This design was run with modified .lib files in place of the original ASAP7 PDK's. Gate delays, capacitances and power were changed (see the excerpt below), so these are not the results of the original ASAP7. The PDK's .lef, .gds and wire RC files are unchanged.

## config.mk

```make
export PLATFORM = asap7
export DESIGN_NAME = multi_cycle_ctrl_flat
export DESIGN_NICKNAME = d
export VERILOG_FILES = /design/src/rtl/multi_cycle_ctrl_if.sv /design/src/rtl/multi_cycle_ctrl.sv /design/src/flat_wrapper.sv
export SDC_FILE = /design/constraint.sdc
export NUM_CORES = 1
export LEC_CHECK = 0
export BUFFER_PORTS_ARGS = -buffer_cell BUFx2_ASAP7_75t_R
export CAP_MARGIN = 5
export CORE_ASPECT_RATIO = 0.6
export CORE_UTILIZATION = 51
export CORNER = TC
export DETAILED_ROUTE_END_ITERATION = 12
export PLACE_DENSITY = 0.92
export SYNTH_ARGS = -nofsm -noshare
export SYNTH_HDL_FRONTEND = slang
export SYNTH_SLANG_ARGS = --single-unit
export TC_NLDM_LIB_FILES = /design/modified/asap7sc7p5t_AO_RVT_TT_nldm_211120.lib /design/modified/asap7sc7p5t_INVBUF_RVT_TT_nldm_220122.lib /design/modified/asap7sc7p5t_OA_RVT_TT_nldm_211120.lib /design/modified/asap7sc7p5t_SIMPLE_RVT_TT_nldm_211120.lib /design/modified/asap7sc7p5t_SEQ_RVT_TT_nldm_220123.lib
```

## constraint.sdc

```tcl
# times in ps, capacitances in fF
create_clock -name clk_i -period 500 [get_ports clk_i]
set_input_delay 25 -clock clk_i [delete_from_list [all_inputs] [get_ports clk_i]]
set_output_delay 25 -clock clk_i [all_outputs]
set_load 0.5 [all_outputs]
```

## src/rtl/multi_cycle_ctrl_if.sv

```systemverilog
// Control bundle between the multi-cycle sequencer and the MIPS datapath/memory.
// The master side is the sequencer; the slave side is the datapath that consumes the strobes.
interface multi_cycle_ctrl_if;
    logic [5:0] op_i;
    logic [5:0] funct_i;
    logic       zero_i;
    logic       mem_ready_i;

    logic       mem_req_o;
    logic       iord_o;
    logic       mem_write_o;
    logic       ir_write_o;
    logic       pc_write_o;
    logic [1:0] pc_src_o;
    logic       alu_src_a_o;
    logic [1:0] alu_src_b_o;
    logic       zero_ext_o;
    logic [3:0] alu_control_o;
    logic       reg_dst_o;
    logic       mem_to_reg_o;
    logic       reg_write_o;
    logic       instr_done_o;
    logic       illegal_o;
    logic       halted_o;

    modport master (
        input  op_i, funct_i, zero_i, mem_ready_i,
        output mem_req_o, iord_o, mem_write_o, ir_write_o, pc_write_o, pc_src_o,
               alu_src_a_o, alu_src_b_o, zero_ext_o, alu_control_o, reg_dst_o,
               mem_to_reg_o, reg_write_o, instr_done_o, illegal_o, halted_o
    );

    modport slave (
        output op_i, funct_i, zero_i, mem_ready_i,
        input  mem_req_o, iord_o, mem_write_o, ir_write_o, pc_write_o, pc_src_o,
               alu_src_a_o, alu_src_b_o, zero_ext_o, alu_control_o, reg_dst_o,
               mem_to_reg_o, reg_write_o, instr_done_o, illegal_o, halted_o
    );
endinterface

```

## src/rtl/multi_cycle_ctrl.sv

```systemverilog
// Multi-cycle MIPS sequencer: one FSM drives the shared ALU, unified memory port and register file.
// Only the state is registered; every control output decodes combinationally from state and inputs.
module multi_cycle_ctrl #(
    parameter bit USE_MEM_READY = 1'b1,
    parameter bit ILLEGAL_HALT  = 1'b0
) (
    input  logic               clk_i,
    input  logic               rst_ni,
    multi_cycle_ctrl_if.master bus
);

    typedef enum logic [3:0] {
        S_FETCH   = 4'd0,
        S_DECODE  = 4'd1,
        S_MEM_ADR = 4'd2,
        S_MEM_RD  = 4'd3,
        S_MEM_WB  = 4'd4,
        S_MEM_WR  = 4'd5,
        S_EXEC_R  = 4'd6,
        S_ALU_WB  = 4'd7,
        S_EXEC_I  = 4'd8,
        S_IMM_WB  = 4'd9,
        S_BRANCH  = 4'd10,
        S_JUMP    = 4'd11,
        S_HALT    = 4'd12
    } state_t;

    localparam logic [5:0] OP_R    = 6'b000000;
    localparam logic [5:0] OP_J    = 6'b000010;
    localparam logic [5:0] OP_BEQ  = 6'b000100;
    localparam logic [5:0] OP_ADDI = 6'b001000;
    localparam logic [5:0] OP_SLTI = 6'b001010;
    localparam logic [5:0] OP_ANDI = 6'b001100;
    localparam logic [5:0] OP_ORI  = 6'b001101;
    localparam logic [5:0] OP_LW   = 6'b100011;
    localparam logic [5:0] OP_SW   = 6'b101011;

    localparam logic [5:0] FN_SLL = 6'b000000;
    localparam logic [5:0] FN_SRL = 6'b000010;
    localparam logic [5:0] FN_SRA = 6'b000011;
    localparam logic [5:0] FN_ADD = 6'b100000;
    localparam logic [5:0] FN_SUB = 6'b100010;
    localparam logic [5:0] FN_AND = 6'b100100;
    localparam logic [5:0] FN_OR  = 6'b100101;
    localparam logic [5:0] FN_SLT = 6'b101010;

    localparam logic [3:0] ALU_AND = 4'd0;
    localparam logic [3:0] ALU_OR  = 4'd1;
    localparam logic [3:0] ALU_ADD = 4'd2;
    localparam logic [3:0] ALU_SLL = 4'd3;
    localparam logic [3:0] ALU_SUB = 4'd6;
    localparam logic [3:0] ALU_SLT = 4'd7;
    localparam logic [3:0] ALU_SRL = 4'd8;
    localparam logic [3:0] ALU_SRA = 4'd9;

    state_t state, state_next;

    logic       mem_ok;
    logic       funct_ok;
    logic [3:0] r_alu;
    logic [3:0] i_alu;
    logic       i_zext;

    logic       mem_req, iord, mem_write, ir_write, pc_write;
    logic [1:0] pc_src;
    logic       alu_src_a;
    logic [1:0] alu_src_b;
    logic       zero_ext;
    logic [3:0] alu_control;
    logic       reg_dst, mem_to_reg, reg_write;
    logic       instr_done, illegal, halted;

    assign mem_ok = USE_MEM_READY ? bus.mem_ready_i : 1'b1;

    // R-type function decode; funct_ok also drives illegal detection in DECODE
    always_comb begin
        funct_ok = 1'b1;
        r_alu    = ALU_AND;
        case (bus.funct_i)
            FN_SLL:  r_alu = ALU_SLL;
            FN_SRL:  r_alu = ALU_SRL;
            FN_SRA:  r_alu = ALU_SRA;
            FN_ADD:  r_alu = ALU_ADD;
            FN_SUB:  r_alu = ALU_SUB;
            FN_AND:  r_alu = ALU_AND;
            FN_OR:   r_alu = ALU_OR;
            FN_SLT:  r_alu = ALU_SLT;
            default: funct_ok = 1'b0;
        endcase
    end

    // Immediate ALU op; IR is stable, so IMM_WB re-derives the same op and extension as EXEC_I
    always_comb begin
        i_alu  = ALU_ADD;
        i_zext = 1'b0;
        case (bus.op_i)
            OP_ANDI: begin i_alu = ALU_AND; i_zext = 1'b1; end
            OP_ORI:  begin i_alu = ALU_OR;  i_zext = 1'b1; end
            OP_SLTI: i_alu = ALU_SLT;
            default: i_alu = ALU_ADD;
        endcase
    end

    always_ff @(posedge clk_i or negedge rst_ni) begin
        if (!rst_ni) state <= S_FETCH;
        else         state <= state_next;
    end

    always_comb begin
        state_next  = state;
        mem_req     = 1'b0;
        iord        = 1'b0;
        mem_write   = 1'b0;
        ir_write    = 1'b0;
        pc_write    = 1'b0;
        pc_src      = 2'b00;
        alu_src_a   = 1'b0;
        alu_src_b   = 2'b00;
        zero_ext    = 1'b0;
        alu_control = ALU_AND;
        reg_dst     = 1'b0;
        mem_to_reg  = 1'b0;
        reg_write   = 1'b0;
        instr_done  = 1'b0;
        illegal     = 1'b0;
        halted      = 1'b0;

        // Outputs are held at zero for the whole reset interval, even mid-access
        if (rst_ni) begin
            case (state)
                S_FETCH: begin
                    mem_req     = 1'b1;
                    alu_src_b   = 2'b01;
                    alu_control = ALU_ADD;
                    if (mem_ok) begin
                        ir_write   = 1'b1;
                        pc_write   = 1'b1;
                        state_next = S_DECODE;
                    end
                end
                S_DECODE: begin
                    alu_src_b   = 2'b11;
                    alu_control = ALU_ADD;
                    case (bus.op_i)
                        OP_LW, OP_SW: state_next = S_MEM_ADR;
                        OP_R: begin
                            if (funct_ok) begin
                                state_next = S_EXEC_R;
                            end else begin
                                illegal    = 1'b1;
                                state_next = ILLEGAL_HALT ? S_HALT : S_FETCH;
                            end
                        end
                        OP_ADDI, OP_ANDI, OP_ORI, OP_SLTI: state_next = S_EXEC_I;
                        OP_BEQ:  state_next = S_BRANCH;
                        OP_J:    state_next = S_JUMP;
                        default: begin
                            illegal    = 1'b1;
                            state_next = ILLEGAL_HALT ? S_HALT : S_FETCH;
                        end
                    endcase
                end
                S_MEM_ADR: begin
                    alu_src_a   = 1'b1;
                    alu_src_b   = 2'b10;
                    alu_control = ALU_ADD;
                    state_next  = (bus.op_i == OP_SW) ? S_MEM_WR : S_MEM_RD;
                end
                S_MEM_RD: begin
                    mem_req = 1'b1;
                    iord    = 1'b1;
                    if (mem_ok) state_next = S_MEM_WB;
                end
                S_MEM_WB: begin
                    reg_write  = 1'b1;
                    mem_to_reg = 1'b1;
                    instr_done = 1'b1;
                    state_next = S_FETCH;
                end
                S_MEM_WR: begin
                    // Write strobe stays up through wait states so the memory sees a stable request
                    mem_req   = 1'b1;
                    iord      = 1'b1;
                    mem_write = 1'b1;
                    if (mem_ok) begin
                        instr_done = 1'b1;
                        state_next = S_FETCH;
                    end
                end
                S_EXEC_R: begin
                    alu_src_a   = 1'b1;
                    alu_control = r_alu;
                    state_next  = S_ALU_WB;
                end
                S_ALU_WB: begin
                    reg_write  = 1'b1;
                    reg_dst    = 1'b1;
                    instr_done = 1'b1;
                    state_next = S_FETCH;
                end
                S_EXEC_I: begin
                    alu_src_a   = 1'b1;
                    alu_src_b   = 2'b10;
                    alu_control = i_alu;
                    zero_ext    = i_zext;
                    state_next  = S_IMM_WB;
                end
                S_IMM_WB: begin
                    alu_control = i_alu;
                    zero_ext    = i_zext;
                    reg_write   = 1'b1;
                    instr_done  = 1'b1;
                    state_next  = S_FETCH;
                end
                S_BRANCH: begin
                    alu_src_a   = 1'b1;
                    alu_control = ALU_SUB;
                    pc_src      = 2'b01;
                    pc_write    = bus.zero_i;
                    instr_done  = 1'b1;
                    state_next  = S_FETCH;
                end
                S_JUMP: begin
                    pc_src     = 2'b10;
                    pc_write   = 1'b1;
                    instr_done = 1'b1;
                    state_next = S_FETCH;
                end
                S_HALT: begin
                    halted = 1'b1;
                end
                default: state_next = S_FETCH;
            endcase
        end
    end

    assign bus.mem_req_o     = mem_req;
    assign bus.iord_o        = iord;
    assign bus.mem_write_o   = mem_write;
    assign bus.ir_write_o    = ir_write;
    assign bus.pc_write_o    = pc_write;
    assign bus.pc_src_o      = pc_src;
    assign bus.alu_src_a_o   = alu_src_a;
    assign bus.alu_src_b_o   = alu_src_b;
    assign bus.zero_ext_o    = zero_ext;
    assign bus.alu_control_o = alu_control;
    assign bus.reg_dst_o     = reg_dst;
    assign bus.mem_to_reg_o  = mem_to_reg;
    assign bus.reg_write_o   = reg_write;
    assign bus.instr_done_o  = instr_done;
    assign bus.illegal_o     = illegal;
    assign bus.halted_o      = halted;

endmodule
```

## src/flat_wrapper.sv

```systemverilog
// flat-port wrapper written by rule: the top's interface ports become plain ports
module multi_cycle_ctrl_flat 
#(
    parameter bit USE_MEM_READY = 1'b1,
    parameter bit ILLEGAL_HALT  = 1'b0
)
  (clk_i, rst_ni, bus_op_i, bus_funct_i, bus_zero_i, bus_mem_ready_i, bus_mem_req_o, bus_iord_o, bus_mem_write_o, bus_ir_write_o, bus_pc_write_o, bus_pc_src_o, bus_alu_src_a_o, bus_alu_src_b_o, bus_zero_ext_o, bus_alu_control_o, bus_reg_dst_o, bus_mem_to_reg_o, bus_reg_write_o, bus_instr_done_o, bus_illegal_o, bus_halted_o);
  multi_cycle_ctrl_if bus_i ();
  input  logic clk_i;
  input  logic rst_ni;
  input wire logic [$bits(bus_i.op_i)-1:0] bus_op_i;
  input wire logic [$bits(bus_i.funct_i)-1:0] bus_funct_i;
  input wire logic [$bits(bus_i.zero_i)-1:0] bus_zero_i;
  input wire logic [$bits(bus_i.mem_ready_i)-1:0] bus_mem_ready_i;
  output wire logic [$bits(bus_i.mem_req_o)-1:0] bus_mem_req_o;
  output wire logic [$bits(bus_i.iord_o)-1:0] bus_iord_o;
  output wire logic [$bits(bus_i.mem_write_o)-1:0] bus_mem_write_o;
  output wire logic [$bits(bus_i.ir_write_o)-1:0] bus_ir_write_o;
  output wire logic [$bits(bus_i.pc_write_o)-1:0] bus_pc_write_o;
  output wire logic [$bits(bus_i.pc_src_o)-1:0] bus_pc_src_o;
  output wire logic [$bits(bus_i.alu_src_a_o)-1:0] bus_alu_src_a_o;
  output wire logic [$bits(bus_i.alu_src_b_o)-1:0] bus_alu_src_b_o;
  output wire logic [$bits(bus_i.zero_ext_o)-1:0] bus_zero_ext_o;
  output wire logic [$bits(bus_i.alu_control_o)-1:0] bus_alu_control_o;
  output wire logic [$bits(bus_i.reg_dst_o)-1:0] bus_reg_dst_o;
  output wire logic [$bits(bus_i.mem_to_reg_o)-1:0] bus_mem_to_reg_o;
  output wire logic [$bits(bus_i.reg_write_o)-1:0] bus_reg_write_o;
  output wire logic [$bits(bus_i.instr_done_o)-1:0] bus_instr_done_o;
  output wire logic [$bits(bus_i.illegal_o)-1:0] bus_illegal_o;
  output wire logic [$bits(bus_i.halted_o)-1:0] bus_halted_o;
  assign bus_i.op_i = bus_op_i;
  assign bus_i.funct_i = bus_funct_i;
  assign bus_i.zero_i = bus_zero_i;
  assign bus_i.mem_ready_i = bus_mem_ready_i;
  assign bus_mem_req_o = bus_i.mem_req_o;
  assign bus_iord_o = bus_i.iord_o;
  assign bus_mem_write_o = bus_i.mem_write_o;
  assign bus_ir_write_o = bus_i.ir_write_o;
  assign bus_pc_write_o = bus_i.pc_write_o;
  assign bus_pc_src_o = bus_i.pc_src_o;
  assign bus_alu_src_a_o = bus_i.alu_src_a_o;
  assign bus_alu_src_b_o = bus_i.alu_src_b_o;
  assign bus_zero_ext_o = bus_i.zero_ext_o;
  assign bus_alu_control_o = bus_i.alu_control_o;
  assign bus_reg_dst_o = bus_i.reg_dst_o;
  assign bus_mem_to_reg_o = bus_i.mem_to_reg_o;
  assign bus_reg_write_o = bus_i.reg_write_o;
  assign bus_instr_done_o = bus_i.instr_done_o;
  assign bus_illegal_o = bus_i.illegal_o;
  assign bus_halted_o = bus_i.halted_o;
  multi_cycle_ctrl #(.USE_MEM_READY(USE_MEM_READY), .ILLEGAL_HALT(ILLEGAL_HALT)) u_core (.clk_i(clk_i), .rst_ni(rst_ni), .bus(bus_i));
endmodule
```

## asap7_excerpts/config.mk

```make
# Some lines of asap7/config.mk
# A value set with ?= is a default, which the design's own settings replace.
export DONT_USE_CELLS          = *x1p*_ASAP7* *xp*_ASAP7*
export DONT_USE_CELLS          += SDF* ICG*
export PLACE_DENSITY ?= 0.60
export MIN_ROUTING_LAYER       ?= M2
export MIN_CLK_ROUTING_LAYER   ?= M4
export MAX_ROUTING_LAYER       ?= M7
```

## asap7_excerpts/tech.lef

```lef
# Some lines of asap7/lef/asap7_tech_1x_201209.lef
LAYER M1
  TYPE ROUTING ;
  DIRECTION VERTICAL ;
  PITCH 0.036 ;
  WIDTH 0.018 ;
END M1
LAYER M2
  TYPE ROUTING ;
  DIRECTION HORIZONTAL ;
  WIDTH 0.018 ;
  PITCH 0.045 0.036 ;
END M2
LAYER M3
  TYPE ROUTING ;
  DIRECTION VERTICAL ;
  PITCH 0.036 ;
  WIDTH 0.018 ;
END M3
LAYER M4
  TYPE ROUTING ;
  DIRECTION HORIZONTAL ;
  PITCH 0.048 ;
  WIDTH 0.024 ;
END M4
LAYER M5
  TYPE ROUTING ;
  DIRECTION VERTICAL ;
  PITCH 0.048 ;
  WIDTH 0.024 ;
END M5
LAYER M6
  TYPE ROUTING ;
  DIRECTION HORIZONTAL ;
  PITCH 0.064 ;
  WIDTH 0.032 ;
END M6
LAYER M7
  TYPE ROUTING ;
  DIRECTION VERTICAL ;
  PITCH 0.064 ;
  WIDTH 0.032 ;
  TYPE ROUTING ;
  DIRECTION VERTICAL ;
END M7
# Some lines of asap7/lef/asap7sc7p5t_28_R_1x_220121a.lef
SITE asap7sc7p5t
  CLASS CORE ;
  SIZE 0.054 BY 0.270 ;
END asap7sc7p5t
```

## asap7_excerpts/setRC.tcl

```tcl
# Some lines of asap7/setRC.tcl
# Resistance in kohm and capacitance in fF, per um of wire. Final timing uses extracted values instead.
set_layer_rc -layer M2 -resistance 4.62311E-02 -capacitance 1.84542E-01
set_layer_rc -layer M3 -resistance 3.63251E-02 -capacitance 1.53955E-01
set_layer_rc -layer M4 -resistance 2.03083E-02 -capacitance 1.89434E-01
set_layer_rc -layer M5 -resistance 1.93005E-02 -capacitance 1.71593E-01
set_layer_rc -layer M6 -resistance 1.18619E-02 -capacitance 1.76146E-01
set_layer_rc -layer M7 -resistance 1.25311E-02 -capacitance 1.47030E-01
set_wire_rc -signal -resistance 3.23151E-02 -capacitance 1.73323E-01
set_wire_rc -clock -resistance 5.13971E-02 -capacitance 1.44549E-01
```

## asap7_excerpts/modified/cells.lib

```liberty
/* modified .lib: these are not the original PDK's values */
/* An excerpt, not the whole library; the values are the modified ones that the flow read. It holds,
   for a selection of cell families, the type with the most instances after synthesis of run 1. Some
   cells of the worst setup path after layout of run 1 are included. Some of that path's arcs have
   their delay table, with only the index points near the path's slews and loads. Further tables are
   examples, with their first few index points only. Units and nominal conditions, the same in each
   file, are given once. Other cells, attributes and tables are omitted. */
/* /design/modified/asap7sc7p5t_AO_RVT_TT_nldm_211120.lib (modified) */
library (asap7sc7p5t_AO_RVT_TT_nldm_211120) {
  delay_model : table_lookup;
  capacitive_load_unit (1,ff);
  leakage_power_unit : "1pW";
  time_unit : "1ps";
  voltage_unit : "1V";
  input_threshold_pct_fall : 50;
  input_threshold_pct_rise : 50;
  nom_voltage : 0.7;
  output_threshold_pct_fall : 50;
  output_threshold_pct_rise : 50;
  slew_lower_threshold_pct_fall : 10;
  slew_lower_threshold_pct_rise : 10;
  slew_upper_threshold_pct_fall : 90;
  slew_upper_threshold_pct_rise : 90;
  lu_table_template (delay_template_7x7_x1) {
    variable_1 : input_net_transition;
    variable_2 : total_output_net_capacitance;
  }
  cell (AO32x1_ASAP7_75t_R) {
    area : 0.11664;
    leakage_power () {
      value : 217.675;
    }
    pin (Y) {
      direction : output;
      function : "(A1 * A2 * A3) + (B1 * B2)";
      timing () {
        related_pin : "A1";
        timing_sense : positive_unate;
        timing_type : combinational;
        cell_rise (delay_template_7x7_x1) {
          index_1 ("5, 10");
          index_2 ("0.72, 1.44, 2.88");
          values ( \
            "24.8069, 28.9213, 36.1298", \
            "26.2567, 30.4312, 37.6371" \
          );
        }
      }
    }
    pin (A1) {
      direction : input;
      capacitance : 0.462207;
    }
    pin (A2) {
      direction : input;
      capacitance : 0.383522;
    }
    pin (A3) {
      direction : input;
      capacitance : 0.428101;
    }
    pin (B1) {
      direction : input;
      capacitance : 0.407607;
    }
    pin (B2) {
      direction : input;
      capacitance : 0.369042;
    }
  }
}
/* /design/modified/asap7sc7p5t_INVBUF_RVT_TT_nldm_220122.lib (modified) */
library (asap7sc7p5t_INVBUF_RVT_TT_nldm_211120) {
  lu_table_template (delay_template_7x7_x1) {
    variable_1 : input_net_transition;
    variable_2 : total_output_net_capacitance;
  }
  cell (BUFx2_ASAP7_75t_R) {
    area : 0.0729;
    leakage_power () {
      value : 136.426;
    }
    pin (Y) {
      direction : output;
      function : "A";
    }
    pin (A) {
      direction : input;
      capacitance : 0.534279;
    }
  }
  cell (BUFx3_ASAP7_75t_R) {
    area : 0.08748;
    pin (Y) {
      direction : output;
      function : "A";
      timing () {
        related_pin : "A";
        timing_sense : positive_unate;
        timing_type : combinational;
        cell_fall (delay_template_7x7_x1) {
          index_1 ("40, 80");
          index_2 ("5.76, 11.52, 23.04");
          values ( \
            "44.0549, 52.6276, 68.7122", \
            "55.5432, 64.4091, 80.6515" \
          );
        }
      }
    }
    pin (A) {
      direction : input;
      capacitance : 0.62959;
    }
  }
  cell (INVx1_ASAP7_75t_R) {
    area : 0.04374;
    leakage_power () {
      value : 69.0644;
    }
    pin (Y) {
      direction : output;
      function : "!A";
      timing () {
        related_pin : "A";
        timing_sense : negative_unate;
        timing_type : combinational;
        cell_rise (delay_template_7x7_x1) {
          index_1 ("10, 20, 40, 80");
          index_2 ("0.72, 1.44");
          values ( \
            "10.2652, 13.7068", \
            "13.68, 18.0169", \
            "18.5141, 24.4243", \
            "24.8789, 33.1855" \
          );
        }
      }
    }
    pin (A) {
      direction : input;
      capacitance : 0.644725;
    }
  }
}
/* /design/modified/asap7sc7p5t_OA_RVT_TT_nldm_211120.lib (modified) */
library (asap7sc7p5t_OA_RVT_TT_nldm_211120) {
  lu_table_template (delay_template_7x7_x1) {
    variable_1 : input_net_transition;
    variable_2 : total_output_net_capacitance;
  }
  power_lut_template (power_template_7x7_x1) {
    variable_1 : input_transition_time;
    variable_2 : total_output_net_capacitance;
  }
  cell (OA21x2_ASAP7_75t_R) {
    area : 0.10206;
    leakage_power () {
      value : 234.725;
    }
    pin (Y) {
      direction : output;
      function : "(A1 * B) + (A2 * B)";
      timing () {
        related_pin : "A2";
        timing_sense : positive_unate;
        timing_type : combinational;
        cell_rise (delay_template_7x7_x1) {
          index_1 ("10, 20");
          index_2 ("1.44, 2.88");
          values ( \
            "38.2085, 44.6009", \
            "43.6418, 50.0927" \
          );
        }
      }
      internal_power () {
        related_pin : "B";
        when : "(!A1 * A2)";
        rise_power (power_template_7x7_x1) {
          index_1 ("5, 10");
          index_2 ("1.44, 2.88");
          values ( \
            "0.27976, 0.293279", \
            "0.273796, 0.286908" \
          );
        }
      }
    }
    pin (A1) {
      direction : input;
      capacitance : 0.504762;
    }
    pin (A2) {
      direction : input;
      capacitance : 0.532251;
    }
    pin (B) {
      direction : input;
      capacitance : 0.521115;
    }
  }
}
/* /design/modified/asap7sc7p5t_SIMPLE_RVT_TT_nldm_211120.lib (modified) */
library (asap7sc7p5t_SIMPLE_RVT_TT_nldm_211120) {
  lu_table_template (delay_template_7x7_x1) {
    variable_1 : input_net_transition;
    variable_2 : total_output_net_capacitance;
  }
  power_lut_template (power_template_7x7_x1) {
    variable_1 : input_transition_time;
    variable_2 : total_output_net_capacitance;
  }
  cell (AND3x1_ASAP7_75t_R) {
    area : 0.08748;
    leakage_power () {
      value : 151.14;
    }
    pin (Y) {
      direction : output;
      function : "(A * B * C)";
      internal_power () {
        related_pin : "C";
        rise_power (power_template_7x7_x1) {
          index_1 ("5, 10");
          index_2 ("0.72, 1.44");
          values ( \
            "0.145186, 0.151519", \
            "0.140412, 0.146455" \
          );
        }
      }
    }
    pin (A) {
      direction : input;
      capacitance : 0.507189;
    }
    pin (B) {
      direction : input;
      capacitance : 0.475593;
    }
    pin (C) {
      direction : input;
      capacitance : 0.474969;
    }
  }
  cell (AND4x1_ASAP7_75t_R) {
    area : 0.10206;
    pin (Y) {
      direction : output;
      function : "(A * B * C * D)";
      timing () {
        related_pin : "B";
        timing_sense : positive_unate;
        timing_type : combinational;
        cell_rise (delay_template_7x7_x1) {
          index_1 ("10, 20, 40");
          index_2 ("0.72, 1.44");
          values ( \
            "37.2024, 42.5208", \
            "39.9948, 45.3004", \
            "45.6133, 50.9814" \
          );
        }
      }
    }
    pin (A) {
      direction : input;
      capacitance : 0.511373;
    }
    pin (B) {
      direction : input;
      capacitance : 0.475168;
    }
    pin (C) {
      direction : input;
      capacitance : 0.472401;
    }
    pin (D) {
      direction : input;
      capacitance : 0.48829;
    }
  }
  cell (NAND2x1_ASAP7_75t_R) {
    area : 0.08748;
    leakage_power () {
      value : 112.22;
    }
    pin (Y) {
      direction : output;
      function : "(!A) + (!B)";
      timing () {
        related_pin : "A";
        timing_sense : negative_unate;
        timing_type : combinational;
        cell_rise (delay_template_7x7_x1) {
          index_1 ("5, 10, 20");
          index_2 ("0.72, 1.44");
          values ( \
            "9.75447, 12.5408", \
            "11.3669, 14.2448", \
            "14.8057, 17.6292" \
          );
        }
      }
    }
    pin (A) {
      direction : input;
      capacitance : 1.29714;
    }
    pin (B) {
      direction : input;
      capacitance : 1.29733;
    }
  }
  cell (NOR2x1_ASAP7_75t_R) {
    area : 0.08748;
    leakage_power () {
      value : 146.072;
    }
    pin (Y) {
      direction : output;
      function : "(!A * !B)";
      timing () {
        related_pin : "A";
        timing_sense : negative_unate;
        timing_type : combinational;
        cell_rise (delay_template_7x7_x1) {
          index_1 ("5, 10, 20");
          index_2 ("0.72, 1.44, 2.88");
          values ( \
            "11.2054, 14.5927, 21.2658", \
            "13.0207, 16.4348, 23.1426", \
            "15.903, 19.702, 26.4458" \
          );
        }
      }
    }
    pin (A) {
      direction : input;
      capacitance : 0.941278;
    }
    pin (B) {
      direction : input;
      capacitance : 0.956149;
    }
  }
  cell (OR4x1_ASAP7_75t_R) {
    area : 0.10206;
    leakage_power () {
      value : 130.576;
    }
    pin (Y) {
      direction : output;
      function : "(A) + (B) + (C) + (D)";
      timing () {
        related_pin : "A";
        timing_sense : positive_unate;
        timing_type : combinational;
        cell_rise (delay_template_7x7_x1) {
          index_1 ("5, 10");
          index_2 ("0.72, 1.44");
          values ( \
            "23.6189, 28.9839", \
            "26.5849, 31.9245" \
          );
        }
      }
    }
    pin (A) {
      direction : input;
      capacitance : 0.751181;
    }
    pin (B) {
      direction : input;
      capacitance : 0.695337;
    }
    pin (C) {
      direction : input;
      capacitance : 0.690199;
    }
    pin (D) {
      direction : input;
      capacitance : 0.714712;
    }
  }
  cell (TIEHIx1_ASAP7_75t_R) {
    area : 0.04374;
    leakage_power () {
      value : 1.28018;
    }
    pin (H) {
      direction : output;
      function : "1";
    }
  }
  cell (XNOR2x2_ASAP7_75t_R) {
    area : 0.16038;
    leakage_power () {
      value : 248.364;
    }
    pin (Y) {
      direction : output;
      function : "(A * B) + (!A * !B)";
      timing () {
        related_pin : "A";
        timing_sense : positive_unate;
        timing_type : combinational;
        when : "B";
        cell_rise (delay_template_7x7_x1) {
          index_1 ("5, 10");
          index_2 ("1.44, 2.88, 5.76");
          values ( \
            "24.1316, 28.2042, 35.1981", \
            "25.404, 29.476, 36.4713" \
          );
        }
      }
    }
    pin (A) {
      direction : input;
      capacitance : 0.972655;
    }
    pin (B) {
      direction : input;
      capacitance : 0.940348;
    }
  }
}
/* /design/modified/asap7sc7p5t_SEQ_RVT_TT_nldm_220123.lib (modified) */
library (asap7sc7p5t_SEQ_RVT_TT_nldm_220123) {
  lu_table_template (delay_template_7x7) {
    variable_1 : input_net_transition;
    variable_2 : total_output_net_capacitance;
  }
  power_lut_template (passive_power_template_7x1) {
    variable_1 : input_transition_time;
  }
  cell (DFFASRHQNx1_ASAP7_75t_R) {
    area : 0.37908;
    leakage_power () {
      value : 510.742;
    }
    pin (QN) {
      direction : output;
      function : "IQN";
      timing () {
        related_pin : "CLK";
        timing_sense : non_unate;
        timing_type : rising_edge;
        cell_fall (delay_template_7x7) {
          index_1 ("10, 20, 40");
          index_2 ("0.72, 1.44, 2.88, 5.76");
          values ( \
            "84.8236, 93.9769, 108.244, 129.328", \
            "90.0948, 99.2505, 113.521, 134.608", \
            "98.9778, 108.145, 122.419, 143.513" \
          );
        }
      }
    }
    pin (CLK) {
      direction : input;
      capacitance : 0.583253;
      internal_power () {
        when : "(!D * !RESETN * !SETN * !QN)";
        rise_power (passive_power_template_7x1) {
          index_1 ("5, 10");
          values ( \
            "0.320417, 0.31693" \
          );
        }
      }
    }
    pin (D) {
      direction : input;
      capacitance : 0.707716;
    }
    pin (RESETN) {
      direction : input;
      capacitance : 0.932135;
    }
    pin (SETN) {
      direction : input;
      capacitance : 1.36011;
    }
    ff (IQN,IQNN) {
      clear : "!SETN";
      clocked_on : "CLK";
      next_state : "!D";
      preset : "!RESETN";
    }
  }
}
```

(results with the modified .lib)
# Use of the excerpt's cells after synthesis of run 1
[synth_cells_by_type]
columns = ["cell_type", "n", "total_area_um2"]
rows = [
  ["INVx1", 15, 0.656],
  ["AND3x1", 13, 1.137],
  ["AND4x1", 10, 1.021],
  ["OA21x2", 10, 1.021],
  ["BUFx2", 9, 0.656],
  ["OR4x1", 7, 0.714],
  ["NOR2x1", 7, 0.612],
  ["AO32x1", 6, 0.700],
  ["DFFASRHQNx1", 4, 1.516],
  ["NAND2x1", 4, 0.350],
  ["XNOR2x2", 3, 0.481],
  ["BUFx3", 1, 0.087],
  ["TIEHIx1", 1, 0.044],
  ["types not in the excerpt (15)", 45, 4.666],
  ["total", 135, 13.661],
]

# Worst setup path after layout of run 1, arc by arc
# With extracted wires. A load is pins plus wire; the timer also models wire resistance, so a delay can differ from the table's value at that load.
[layout_launch]
path_type = "reg2out"
launch_clk_at_ps = 44.9
[layout_path_arcs]
columns = ["cell_type", "pins", "edges", "input_wire_delay_ps", "input_slew_ps", "fanout", "output_load_fF", "arc_delay_ps", "out_arrival_ps"]
rows = [
  ["DFFASRHQNx1", "CLK to QN", "rise to fall", 0.0, 12.8, 3, 2.44, 105.3, 150.2],
  ["BUFx3", "A to Y", "fall to fall", 0.2, 55.7, 10, 6.77, 49.8, 200.2],
  ["INVx1", "A to Y", "fall to rise", 0.5, 27.8, 2, 1.30, 19.5, 220.2],
  ["BUFx3", "A to Y", "rise to rise", 0.1, 22.2, 7, 4.84, 33.2, 253.5],
  ["AND2x2", "B to Y", "rise to rise", 0.9, 24.7, 3, 1.96, 34.0, 288.4],
  ["AND4x1", "B to Y", "rise to rise", 0.2, 18.4, 1, 0.59, 38.6, 327.1],
  ["OA21x2", "A2 to Y", "rise to rise", 0.0, 17.3, 1, 0.66, 38.7, 365.9],
  ["OA21x2", "A2 to Y", "rise to rise", 0.1, 15.8, 1, 0.61, 37.6, 403.6],
  ["BUFx2", "A to Y", "rise to rise", 0.0, 18.4, 1, 0.70, 25.5, 429.2],
]
[layout_path_end]
t_arrival_ps = 429.2
t_required_ps = 475.0
setup_slack_ps = 45.8

(results with the modified .lib)
==> impl_metrics.csv, run 1 <==
group,metric,value,unit
outcome,run_status,"complete, no violations",
clock_network,htreeDepth,1,
critical_path,cp_data_required_time,475,ps
clock_network,cts_tree,"done",
synth,synth_comb_area_leader,"simple AND/OR/NAND/NOR gates",
worst_hold_path,hold_end,"u_core.state[2]",
timing,relSlewSlack,69.7,%
critical_path,cp-start-kind,"flip-flop",
global_route,grt_pass1_wl,608,um
power,totalPowerFinal,0.128,mW
synth,synth_commonest_cells,"15 x INVx1, 13 x AND3x1, 11 x AND2x2, 10 x AND4x1, 10 x OA21x2",
global_route,gr-total-overflow,0,
worst_hold_path,min_path_type,"primary input to flip-flop",
global_route,grt_usage,8.82,%
die,die-height,6.01,um
timing,whs,36.0,ps
critical_path,r2r_setup_slack,64,ps
timing,fin_skew,2.08,ps
layout,final_nets,193,
synth,synth_xor_area_share,4.70,%
synth,synth_most_common_cell,"INVx1",
drt,antenna_left,0,
power,irDropWorstVdd,0.00166,V
drt,routedWlPerCell,1.80,um
synth,ys_warn_count,1,
synth,synth_compound_area_share,27.5,%
clock_network,worstSkewPairLatency,45,ps
critical_path,cp_max_fo,10,
critical_path,r2r_cells,7,
layout,area_growth_syn_to_layout,27.2,%
layout,antenna_cells_inserted,0,
synth,netlist-cell-type-count,28,
die,rows,14,
timing,fin_setup_tns,0,ps
synth,yosysTopAreaCellShare,11.1,%
clock_network,cts-resized-gates,0,
place,place_hpwl,294,um
timing,rsz0062_at_grt,"false",
drt,viasPerCell,7.51,
critical_path,crit_chain,"BUFx3 -> INVx1 -> BUFx3 -> AND2x2 -> AND4x1 -> OA21x2 -> OA21x2 -> BUFx2",
place,placedCellCount,198,
critical_path,arrival,429,ps
place,placed_area,17.0,sq um
timing,fin_crit_sh,90.8,%
clock_network,cts_num_sinks,4,
timing,period_needed,454,ps
layout,layoutNonFillerInstCount,203,
timing,setup_violations,0,
die,io_pins,37,
timing,tightestPinTransition,97.0,ps
synth,yosys.area_share.simple,45.1,%
layout,fin_util,69.2,%
clock_network,cts.path.max_buffers,2,
critical_path,cp-end-kind,"primary output",
drt,drt_iter0_drc,41,
place,dp_slack,65.3,ps
critical_path,critical_path_class,"flip-flop to primary output",
synth,synth_cells,135,
synth,yosys_register_bits,4,
synth,avgSynthCellArea,0.101,sq um
critical_path,r2r_start,"u_core.state[3]",
global_route,first_global_vias,1357,
drt,firstDrtPassIters,4,
critical_path,slowest_delay,105,ps
layout,largestRegisters,"u_core.state: 4 flops",
clock_network,numCtsBuffers,3,
synth,ys_seq_area_share,11.1,%
timing,max_freq,2200,MHz
synth,synth_area_leaders,"DFFASRHQNx1 11%, AND3x1 8.3%, AND4x1 7.5%, OA21x2 7.5%, AND2x2 7.0%",
power,pwr_density_cell,7390,nW/um^2
drt,num_vias,1524,
critical_path,slowest_stage,"DFFASRHQNx1",
timing,hold_viol,0,
critical_path,rr_endpoint,"u_core.state[2]",
synth,synth_area_leader_cell,"DFFASRHQNx1",
worst_hold_path,min_path_cells,3,
layout,top_register,"u_core.state",
timing,setup_slack,45.8,ps
clock_network,root_buffer,"BUFx2",
power,power_leakage,20.6,nW
timing,drv_slew,0,
drt,routed_wl,366,um
die,fp.dieArea,52.2,sq um
job,cap_violations,0,
synth,ys.flop_type,"DFFASRHQNx1",
layout,drive_gt1_share,46.9,%
die,start_util,54.4,%
place,gp_congestion,0.535,
global_route,grt_max_degree,25,
worst_hold_path,hp-start,"bus_mem_ready_i",
place,portBuffers,36,
synth,async_flop_share,100,%
die,core-area,25.1,sq um
synth,synthAdderAreaFrac,0,%
die,die_x,8.68,um
layout,largest_reg_flops,4,
clock_network,path_clk_slew,13,ps
synth,synth_area,13.7,sq um
drt,drc,0,
layout,final_cell_area,17.4,sq um
where the power goes:
part	internal [mW]	switching (mW)	total (mW)
combinational	0.0588	0.0407	0.0996
sequential	0.0129	0.00228	0.0152
clock	0.00956	0.00404	0.0136
total	0.0813	0.0470	0.128
how the worst max path moves through the flow:
stage | startpoint | to | slack (ps) | depth (start not counted)
4_1_cts | u_core.state[2] | bus_alu_control_o[2] | 48 | 8
5_1_grt | u_core.state[2] | bus_alu_control_o[2] | 33 | 8
6_report | u_core.state[2] | bus_alu_control_o[2] | 46 | 8
2_1_floorplan | u_core.state[1] | u_core.state[3] | 49 | 6
3_3_place_gp | u_core.state[2] | u_core.state[3] | 82 | 7
3_5_place_dp | u_core.state[3] | u_core.state[3] | 65 | 7
critical path: cells and delay by family (launching register included):
family,cells,cell delay [ps]
simple gates,2,73
buf+inv,4,128
compound gates,2,76
flops,1,105
per-layer routing:
metal,global-route usage (%),wire (um),vias up
M1,-,-,573
M2,21.2,135,777
M3,17.0,167,153
M4,2.03,49,21
M5,2.46,14,0
M6,0,0,0
M7,0,0,-
layout by cell type (no fill, tap or decap), types with 2 or more instances in the layout:
cell / instances
AND2x2: 11
AO21x1: 6
NOR3x1: 2
NOR2x1: 7
OA211x2: 5
NAND2x1: 4
OAI21x1: 2
AO22x1: 2
XNOR2x2: 3
BUFx3: 6
AND5x1: 2
INVx1: 15
DFFASRHQNx1: 4
OR2x2: 3
OR4x1: 7
TIEHIx1: 4
AND3x1: 13
OA21x2: 10
OR3x1: 5
BUFx2: 41
AO32x1: 6
AND4x1: 10
AOI22x1: 2
cells by family (layout without fill, tap and decap cells):
logic type      after synthesis  in the layout
compound gates               34             34
other cells                   1              4
xor+xnor                      4              4
buf+inv                      27             64
flops                         4              4
simple gates                 65             65
what timing repair did:
| item | CTS | global route |
|---|---|---|
| endpoints found under the hold margin | 4 | 0 |
| endpoints found under the setup margin | 0 | 0 |
| hold buffers | 2 | 0 |
| setup buffers | 0 | 0 |
area by class of cell:
cell class / count / area, sq um
tie: 4 / 0.175
timing repair buffer: 44 / 3.30
clock buffer: 3 / 0.219
sequential: 4 / 1.52
multi-input combinational: 103 / 10.6
fill: 166 / 7.73
inverter: 17 / 0.787
tap: 28 / 0.816
Note: power is estimated with default switching activity, not from simulation.
==> inputs of run 2 (changes only) <==
CORE_MARGIN = 2   (was not set)
(results with the modified .lib)
==> run 2 against run 1 <==
  * Core utilization rose by 0.22 points
  * Flip-flop and latch count stayed put
  * Clock-buffer cell count unchanged
  * Via count down 2.1%
  * First-iteration DRC count increased by 15%
  * Total power decreased by 0.65%
  * Sequential power is 3% lower
  * Combinational power is 0.8% lower
  * Final area down 0.50%
  * Global-route usage is 3.4 points lower
  * Worst setup slack better by 9.0 ps
  * Critical endpoint is now bus_alu_control_o[1]
  * Largest cell class unchanged
==> impl_metrics.csv, run 2 (same netlist as run 1, synthesis figures left out) <==
group,metric,value,unit
outcome,run_status,"complete, no violations",
timing,fin_skew,3.25,ps
place,portBuffers,36,
timing,relSlewSlack,69.5,%
drt,drc,0,
drt,drt_iter0_drc,47,
drt,m4_length,49,um
clock_network,numCtsBuffers,3,
layout,drive_gt1_share,46.6,%
timing,setup_violations,0,
layout,largest_reg_flops,4,
timing,fin_setup_tns,0,ps
critical_path,cp-start-kind,"flip-flop",
drt,antenna_left,0,
die,die-height,8.01,um
die,start_util,54.9,%
drt,firstDrtPassIters,4,
critical_path,cp_num_cells,7,
global_route,grt_usage,5.38,%
critical_path,r2r_start,"u_core.state[3]",
place,place_hpwl,314,um
clock_network,cts_tree,"done",
global_route,grt_max_degree,25,
clock_network,path_clk_slew,13,ps
clock_network,cts-resized-gates,0,
timing,tightestPinTransition,97.6,ps
place,dp_slack,64.8,ps
die,fp.dieArea,85.5,sq um
drt,viasPerCell,7.39,
critical_path,cpLargestDelayFamily,"buffers and inverters",
layout,final_nets,192,
critical_path,cp_max_fo,15,
timing,period_needed,445,ps
worst_hold_path,hold_end,"u_core.state[2]",
drt,m3_wirelength,159,um
clock_network,cts.path.max_buffers,2,
critical_path,cp_data_required_time,475,ps
worst_hold_path,min_path_type,"primary input to flip-flop",
worst_hold_path,hp-start,"bus_mem_ready_i",
global_route,gr-total-overflow,0,
job,cap_violations,0,
die,die_x,10.7,um
die,io_pins,37,
die,rows,14,
power,pwr_density_cell,7380,nW/um^2
layout,area_growth_syn_to_layout,26.6,%
layout,top_register,"u_core.state",
layout,multi_input_area,10.6,sq um
power,irDropWorstVdd,0.00189,V
layout,final_cell_mix,"41 x BUFx2, 15 x INVx1, 13 x AND3x1",
global_route,grt_pass1_wl,619,um
drt,routed_wl,383,um
layout,final_common_cell,"BUFx2",
timing,drv_slew,0,
critical_path,cp-end-kind,"primary output",
layout,antenna_cells_inserted,0,
drt,wl_m2,156,um
clock_network,root_buffer,"BUFx2",
drt,num_vias,1492,
clock_network,ctsHoldBuffers,2,
layout,seqCellArea,1.52,sq um
global_route,first_global_vias,1273,
clock_network,htreeDepth,1,
critical_path,r2r_setup_slack,57,ps
critical_path,path_common_cell,"OA21x2",
critical_path,rr_endpoint,"u_core.state[2]",
timing,hold_viol,0,
critical_path,critical_path_class,"flip-flop to primary output",
place,gp_congestion,0.523,
critical_path,arrival,420,ps
timing,max_freq,2250,MHz
critical_path,r2r_cells,7,
timing,fin_crit_sh,89.0,%
critical_path,slowest_delay,92,ps
worst_hold_path,min_path_cells,3,
timing,rsz0062_at_grt,"false",
clock_network,cts_num_sinks,4,
die,core-area,24.9,sq um
critical_path,slowest_stage,"DFFASRHQNx1",
clock_network,worstSkewPairLatency,47,ps
layout,n_fill_cell,152,
critical_path,crit_chain,"BUFx3 -> INVx1 -> AND2x2 -> AND4x1 -> OA21x2 -> OA21x2 -> BUFx2",
clock_network,cts_setup_buffers,0,
layout,largestRegisters,"u_core.state: 4 flops",
critical_path,path_buf_inv,3,
drt,routedWlPerCell,1.90,um
timing,setup_slack,54.8,ps
power,power_leakage,20.4,nW
[run 2: cell types whose count changed in the layout (fill, tap and decap cells not counted), sizes merged]
cell,previous run,this run
BUF,47,46
[run 2: layer usage]
metal | track usage, % | share of wire (%) | vias up
M7 | 0 | 0 | -
M6 | 0 | 0 | 0
M5 | 2.10 | 4.4 | 0
M4 | 1.66 | 13 | 18
M3 | 8.65 | 42 | 143
M2 | 13.9 | 41 | 760
M1 | - | - | 571
[run 2: final cells by class]
cell class                 instances  share of cell area, %
inverter                          17                   4.55
multi-input combinational        103                   61.1
tie                                4                   1.01
sequential                         4                   8.77
timing repair buffer              43                   18.5
tap                               28                   4.72
clock buffer                       3                   1.26
[run 2: how the worst max path moves through the flow]
| stage | start | to | slack (ps) |
|---|---|---|---|
| finish | u_core.state[1] | bus_alu_control_o[1] | 55 |
| detailed placement | u_core.state[3] | u_core.state[3] | 65 |
| floorplan | u_core.state[1] | u_core.state[3] | 49 |
| CTS | u_core.state[1] | bus_alu_control_o[1] | 58 |
| global route | u_core.state[1] | bus_alu_control_o[1] | 42 |
| global placement | u_core.state[3] | u_core.state[3] | 76 |
[run 2: tightest hold or removal path: stages]
cell and delay [ps]:
BUFx2 27, OAI21x1 33, AOI22x1 16
[run 2: metrics by stage]
| step | area, sq um | utilization, % | power [mW] | cells | hold slack [ps] |
|---|---|---|---|---|---|
| after floorplan | 13.8 | - | 0.0886 | 138 | -8.23 |
| after global placement | 16.9 | 68.0 | 0.112 | 197 | 30.5 |
| after detailed placement | 16.9 | 68.0 | 0.113 | 197 | 31.0 |
| after CTS | 17.3 | 69.4 | 0.127 | 202 | 34.8 |
| after global routing | 17.3 | 69.4 | 0.132 | 202 | 35.5 |
| final | 17.3 | 69.4 | 0.128 | 202 | 36.1 |
[run 2: power by group]
group	leakage [nW]	internal [mW]	switching, mW	total (mW)
registers	1.10	0.0129	0.00172	0.0147
clock network	0.205	0.00958	0.00447	0.0140
logic	19.1	0.0582	0.0406	0.0988
==> inputs of run 3 (changes only) <==
PLACE_DENSITY = 0.81   (was 0.92)
(results with the modified .lib)
==> run 3 against run 2 <==
  * Clock-buffer cell count did not move
  * Total power about the same
  * Final area is the same
  * Sequential power rose by 4%
  * Die area is the same
  * Maximum frequency fell by 1.1%
  * Worst setup slack got worse by 5.1 ps
  * Combinational power decreased by 0.8%
  * Cell count unchanged
  * Sequential share of layout area unchanged
  * Via count fell by 1.7%
  * Clock power about the same
  * Critical path type unchanged
  * Largest cell class unchanged
==> impl_metrics.csv, run 3 (same netlist as run 1, synthesis figures left out) <==
group,metric,value,unit
outcome,run_status,"complete, no violations",
job,cap_violations,0,
clock_network,cts_setup_buffers,0,
global_route,grt_max_degree,25,
clock_network,cts_tree,"done",
die,start_util,54.9,%
global_route,first_global_vias,1314,
worst_hold_path,min_path_type,"primary input to flip-flop",
clock_network,ctsHoldBuffers,2,
clock_network,root_buffer,"BUFx2",
power,totalPowerFinal,0.127,mW
die,core-area,24.9,sq um
drt,routedWlPerCell,1.94,um
die,die-height,8.01,um
timing,max_freq,2220,MHz
global_route,use_m2,13.7,%
worst_hold_path,hold_end,"u_core.state[2]",
drt,drc,0,
clock_network,cts.path.max_buffers,2,
critical_path,cp_max_fo,15,
drt,num_vias,1467,
timing,relSlewSlack,70.0,%
die,rows,14,
layout,top_register,"u_core.state",
layout,drive_gt1_share,46.6,%
clock_network,path_clk_slew,15,ps
critical_path,cp-end-kind,"primary output",
critical_path,r2r_setup_slack,63,ps
critical_path,slowest_delay,96,ps
global_route,grt_use_m3,8.54,%
drt,firstDrtPassIters,2,
global_route,grt_usage,5.38,%
power,p_switching,0.0467,mW
power,p_comb_share,76.9,%
timing,tightestPinTransition,96.1,ps
worst_hold_path,min_path_cells,3,
critical_path,path_common_cell,"OA21x2",
critical_path,rr_endpoint,"u_core.state[2]",
timing,drv_slew,0,
drt,viasPerCell,7.26,
clock_network,numCtsBuffers,3,
place,place_hpwl,317,um
timing,period_needed,450,ps
timing,rsz0062_at_grt,"false",
place,placed_area,16.9,sq um
layout,final_common_cell,"BUFx2",
layout,layoutNonFillerInstCount,202,
timing,setup_violations,0,
critical_path,slowest_stage,"DFFASRHQNx1",
power,seq_power_share,12.0,%
die,fp.dieArea,85.5,sq um
layout,antenna_cells_inserted,0,
global_route,use_m4,1.33,%
die,die_x,10.7,um
layout,largestRegisters,"u_core.state: 4 flops",
worst_hold_path,hp-start,"bus_mem_ready_i",
global_route,grt.busiest_layer,"M2",
global_route,grt_pass1_wl,615,um
clock_network,cts_num_sinks,4,
timing,fin_skew,1.93,ps
clock_network,cts-resized-gates,0,
layout,largest_reg_flops,4,
critical_path,cp-start-kind,"flip-flop",
global_route,gr-total-overflow,0,
power,power.internal,0.0808,mW
place,placedCellCount,197,
critical_path,crit_chain,"BUFx3 -> INVx1 -> AND2x2 -> AND4x1 -> OA21x2 -> OA21x2 -> BUFx2",
power,pwr_density_cell,7370,nW/um^2
clock_network,worstSkewPairLatency,47,ps
power,power_leakage,20.4,nW
layout,final_cell_mix,"41 x BUFx2, 15 x INVx1, 13 x AND3x1",
place,portBuffers,36,
power,irDropWorstVdd,0.00214,V
critical_path,cp_data_required_time,475,ps
die,io_pins,37,
timing,fin_setup_tns,0,ps
power,swShare,36.6,%
layout,final_nets,192,
power,power_frac_clock,11.1,%
layout,area_growth_syn_to_layout,26.6,%
timing,fin_crit_sh,90.1,%
drt,routed_wl,392,um
clock_network,htreeDepth,1,
critical_path,critical_path_class,"flip-flop to primary output",
critical_path,arrival,425,ps
place,gp_congestion,0.517,
critical_path,r2r_cells,7,
timing,hold_viol,0,
drt,drt_iter0_drc,33,
layout,final_cell_area,17.3,sq um
drt,antenna_left,0,
critical_path,r2r_start,"u_core.state[3]",
==> run 3: cell counts in the layout (fill, tap and decap cells not counted) <==
No cell type changed its count.
==> run 3: worst max path at each step <==
stage                    startpoint                   end  slack [ps]
finish              u_core.state[1]  bus_alu_control_o[1]          50
global route        u_core.state[1]  bus_alu_control_o[1]          36
CTS                 u_core.state[1]  bus_alu_control_o[1]          54
detailed placement  u_core.state[3]       u_core.state[3]          62
global placement    u_core.state[3]       u_core.state[3]          74
floorplan           u_core.state[1]       u_core.state[3]          49
==> run 3: power groups by stage <==
stage	sequential [mW]	combinational, mW	clock, mW
after floorplan	0.0158	0.0728	0
after global placement	0.0155	0.0966	0
after detailed placement	0.0156	0.0971	0
after CTS	0.0154	0.0977	0.0143
after global routing	0.0155	0.101	0.0151
final	0.0153	0.0980	0.0141
==> run 3: per-stage QoR <==
step,worst slack [ps],util (%),hold WS [ps]
CTS,54.3,69.4,31.5
global route,36.3,69.4,33.6
detailed placement,61.8,68.0,30.7
global placement,74.4,68.0,30.9
floorplan,48.7,-,-8.23
finish,49.7,69.4,34.1
==> run 3: cell type report <==
type	instances	area (sq um)
multi-input combinational	103	10.6
fill	147	7.61
timing repair buffer	43	3.21
sequential	4	1.52
tap	28	0.816
inverter	17	0.787
clock buffer	3	0.219
tie	4	0.175
==> run 3: critical path, delay by kind of cell (launching register included) <==
family                 cells  cell delay [ps]
AND/OR/NAND/NOR            2               84
buffers and inverters      3              119
flip-flops                 1               96
AO/OA/AOI/OAI              2               76
==> run 3: per-layer routing <==
layer / vias to the layer above / wire length, um
M1: 571 / -
M2: 751 / 172
M3: 125 / 151
M4: 20 / 47
M5: 0 / 20
M6: 0 / 0
M7: - / 0
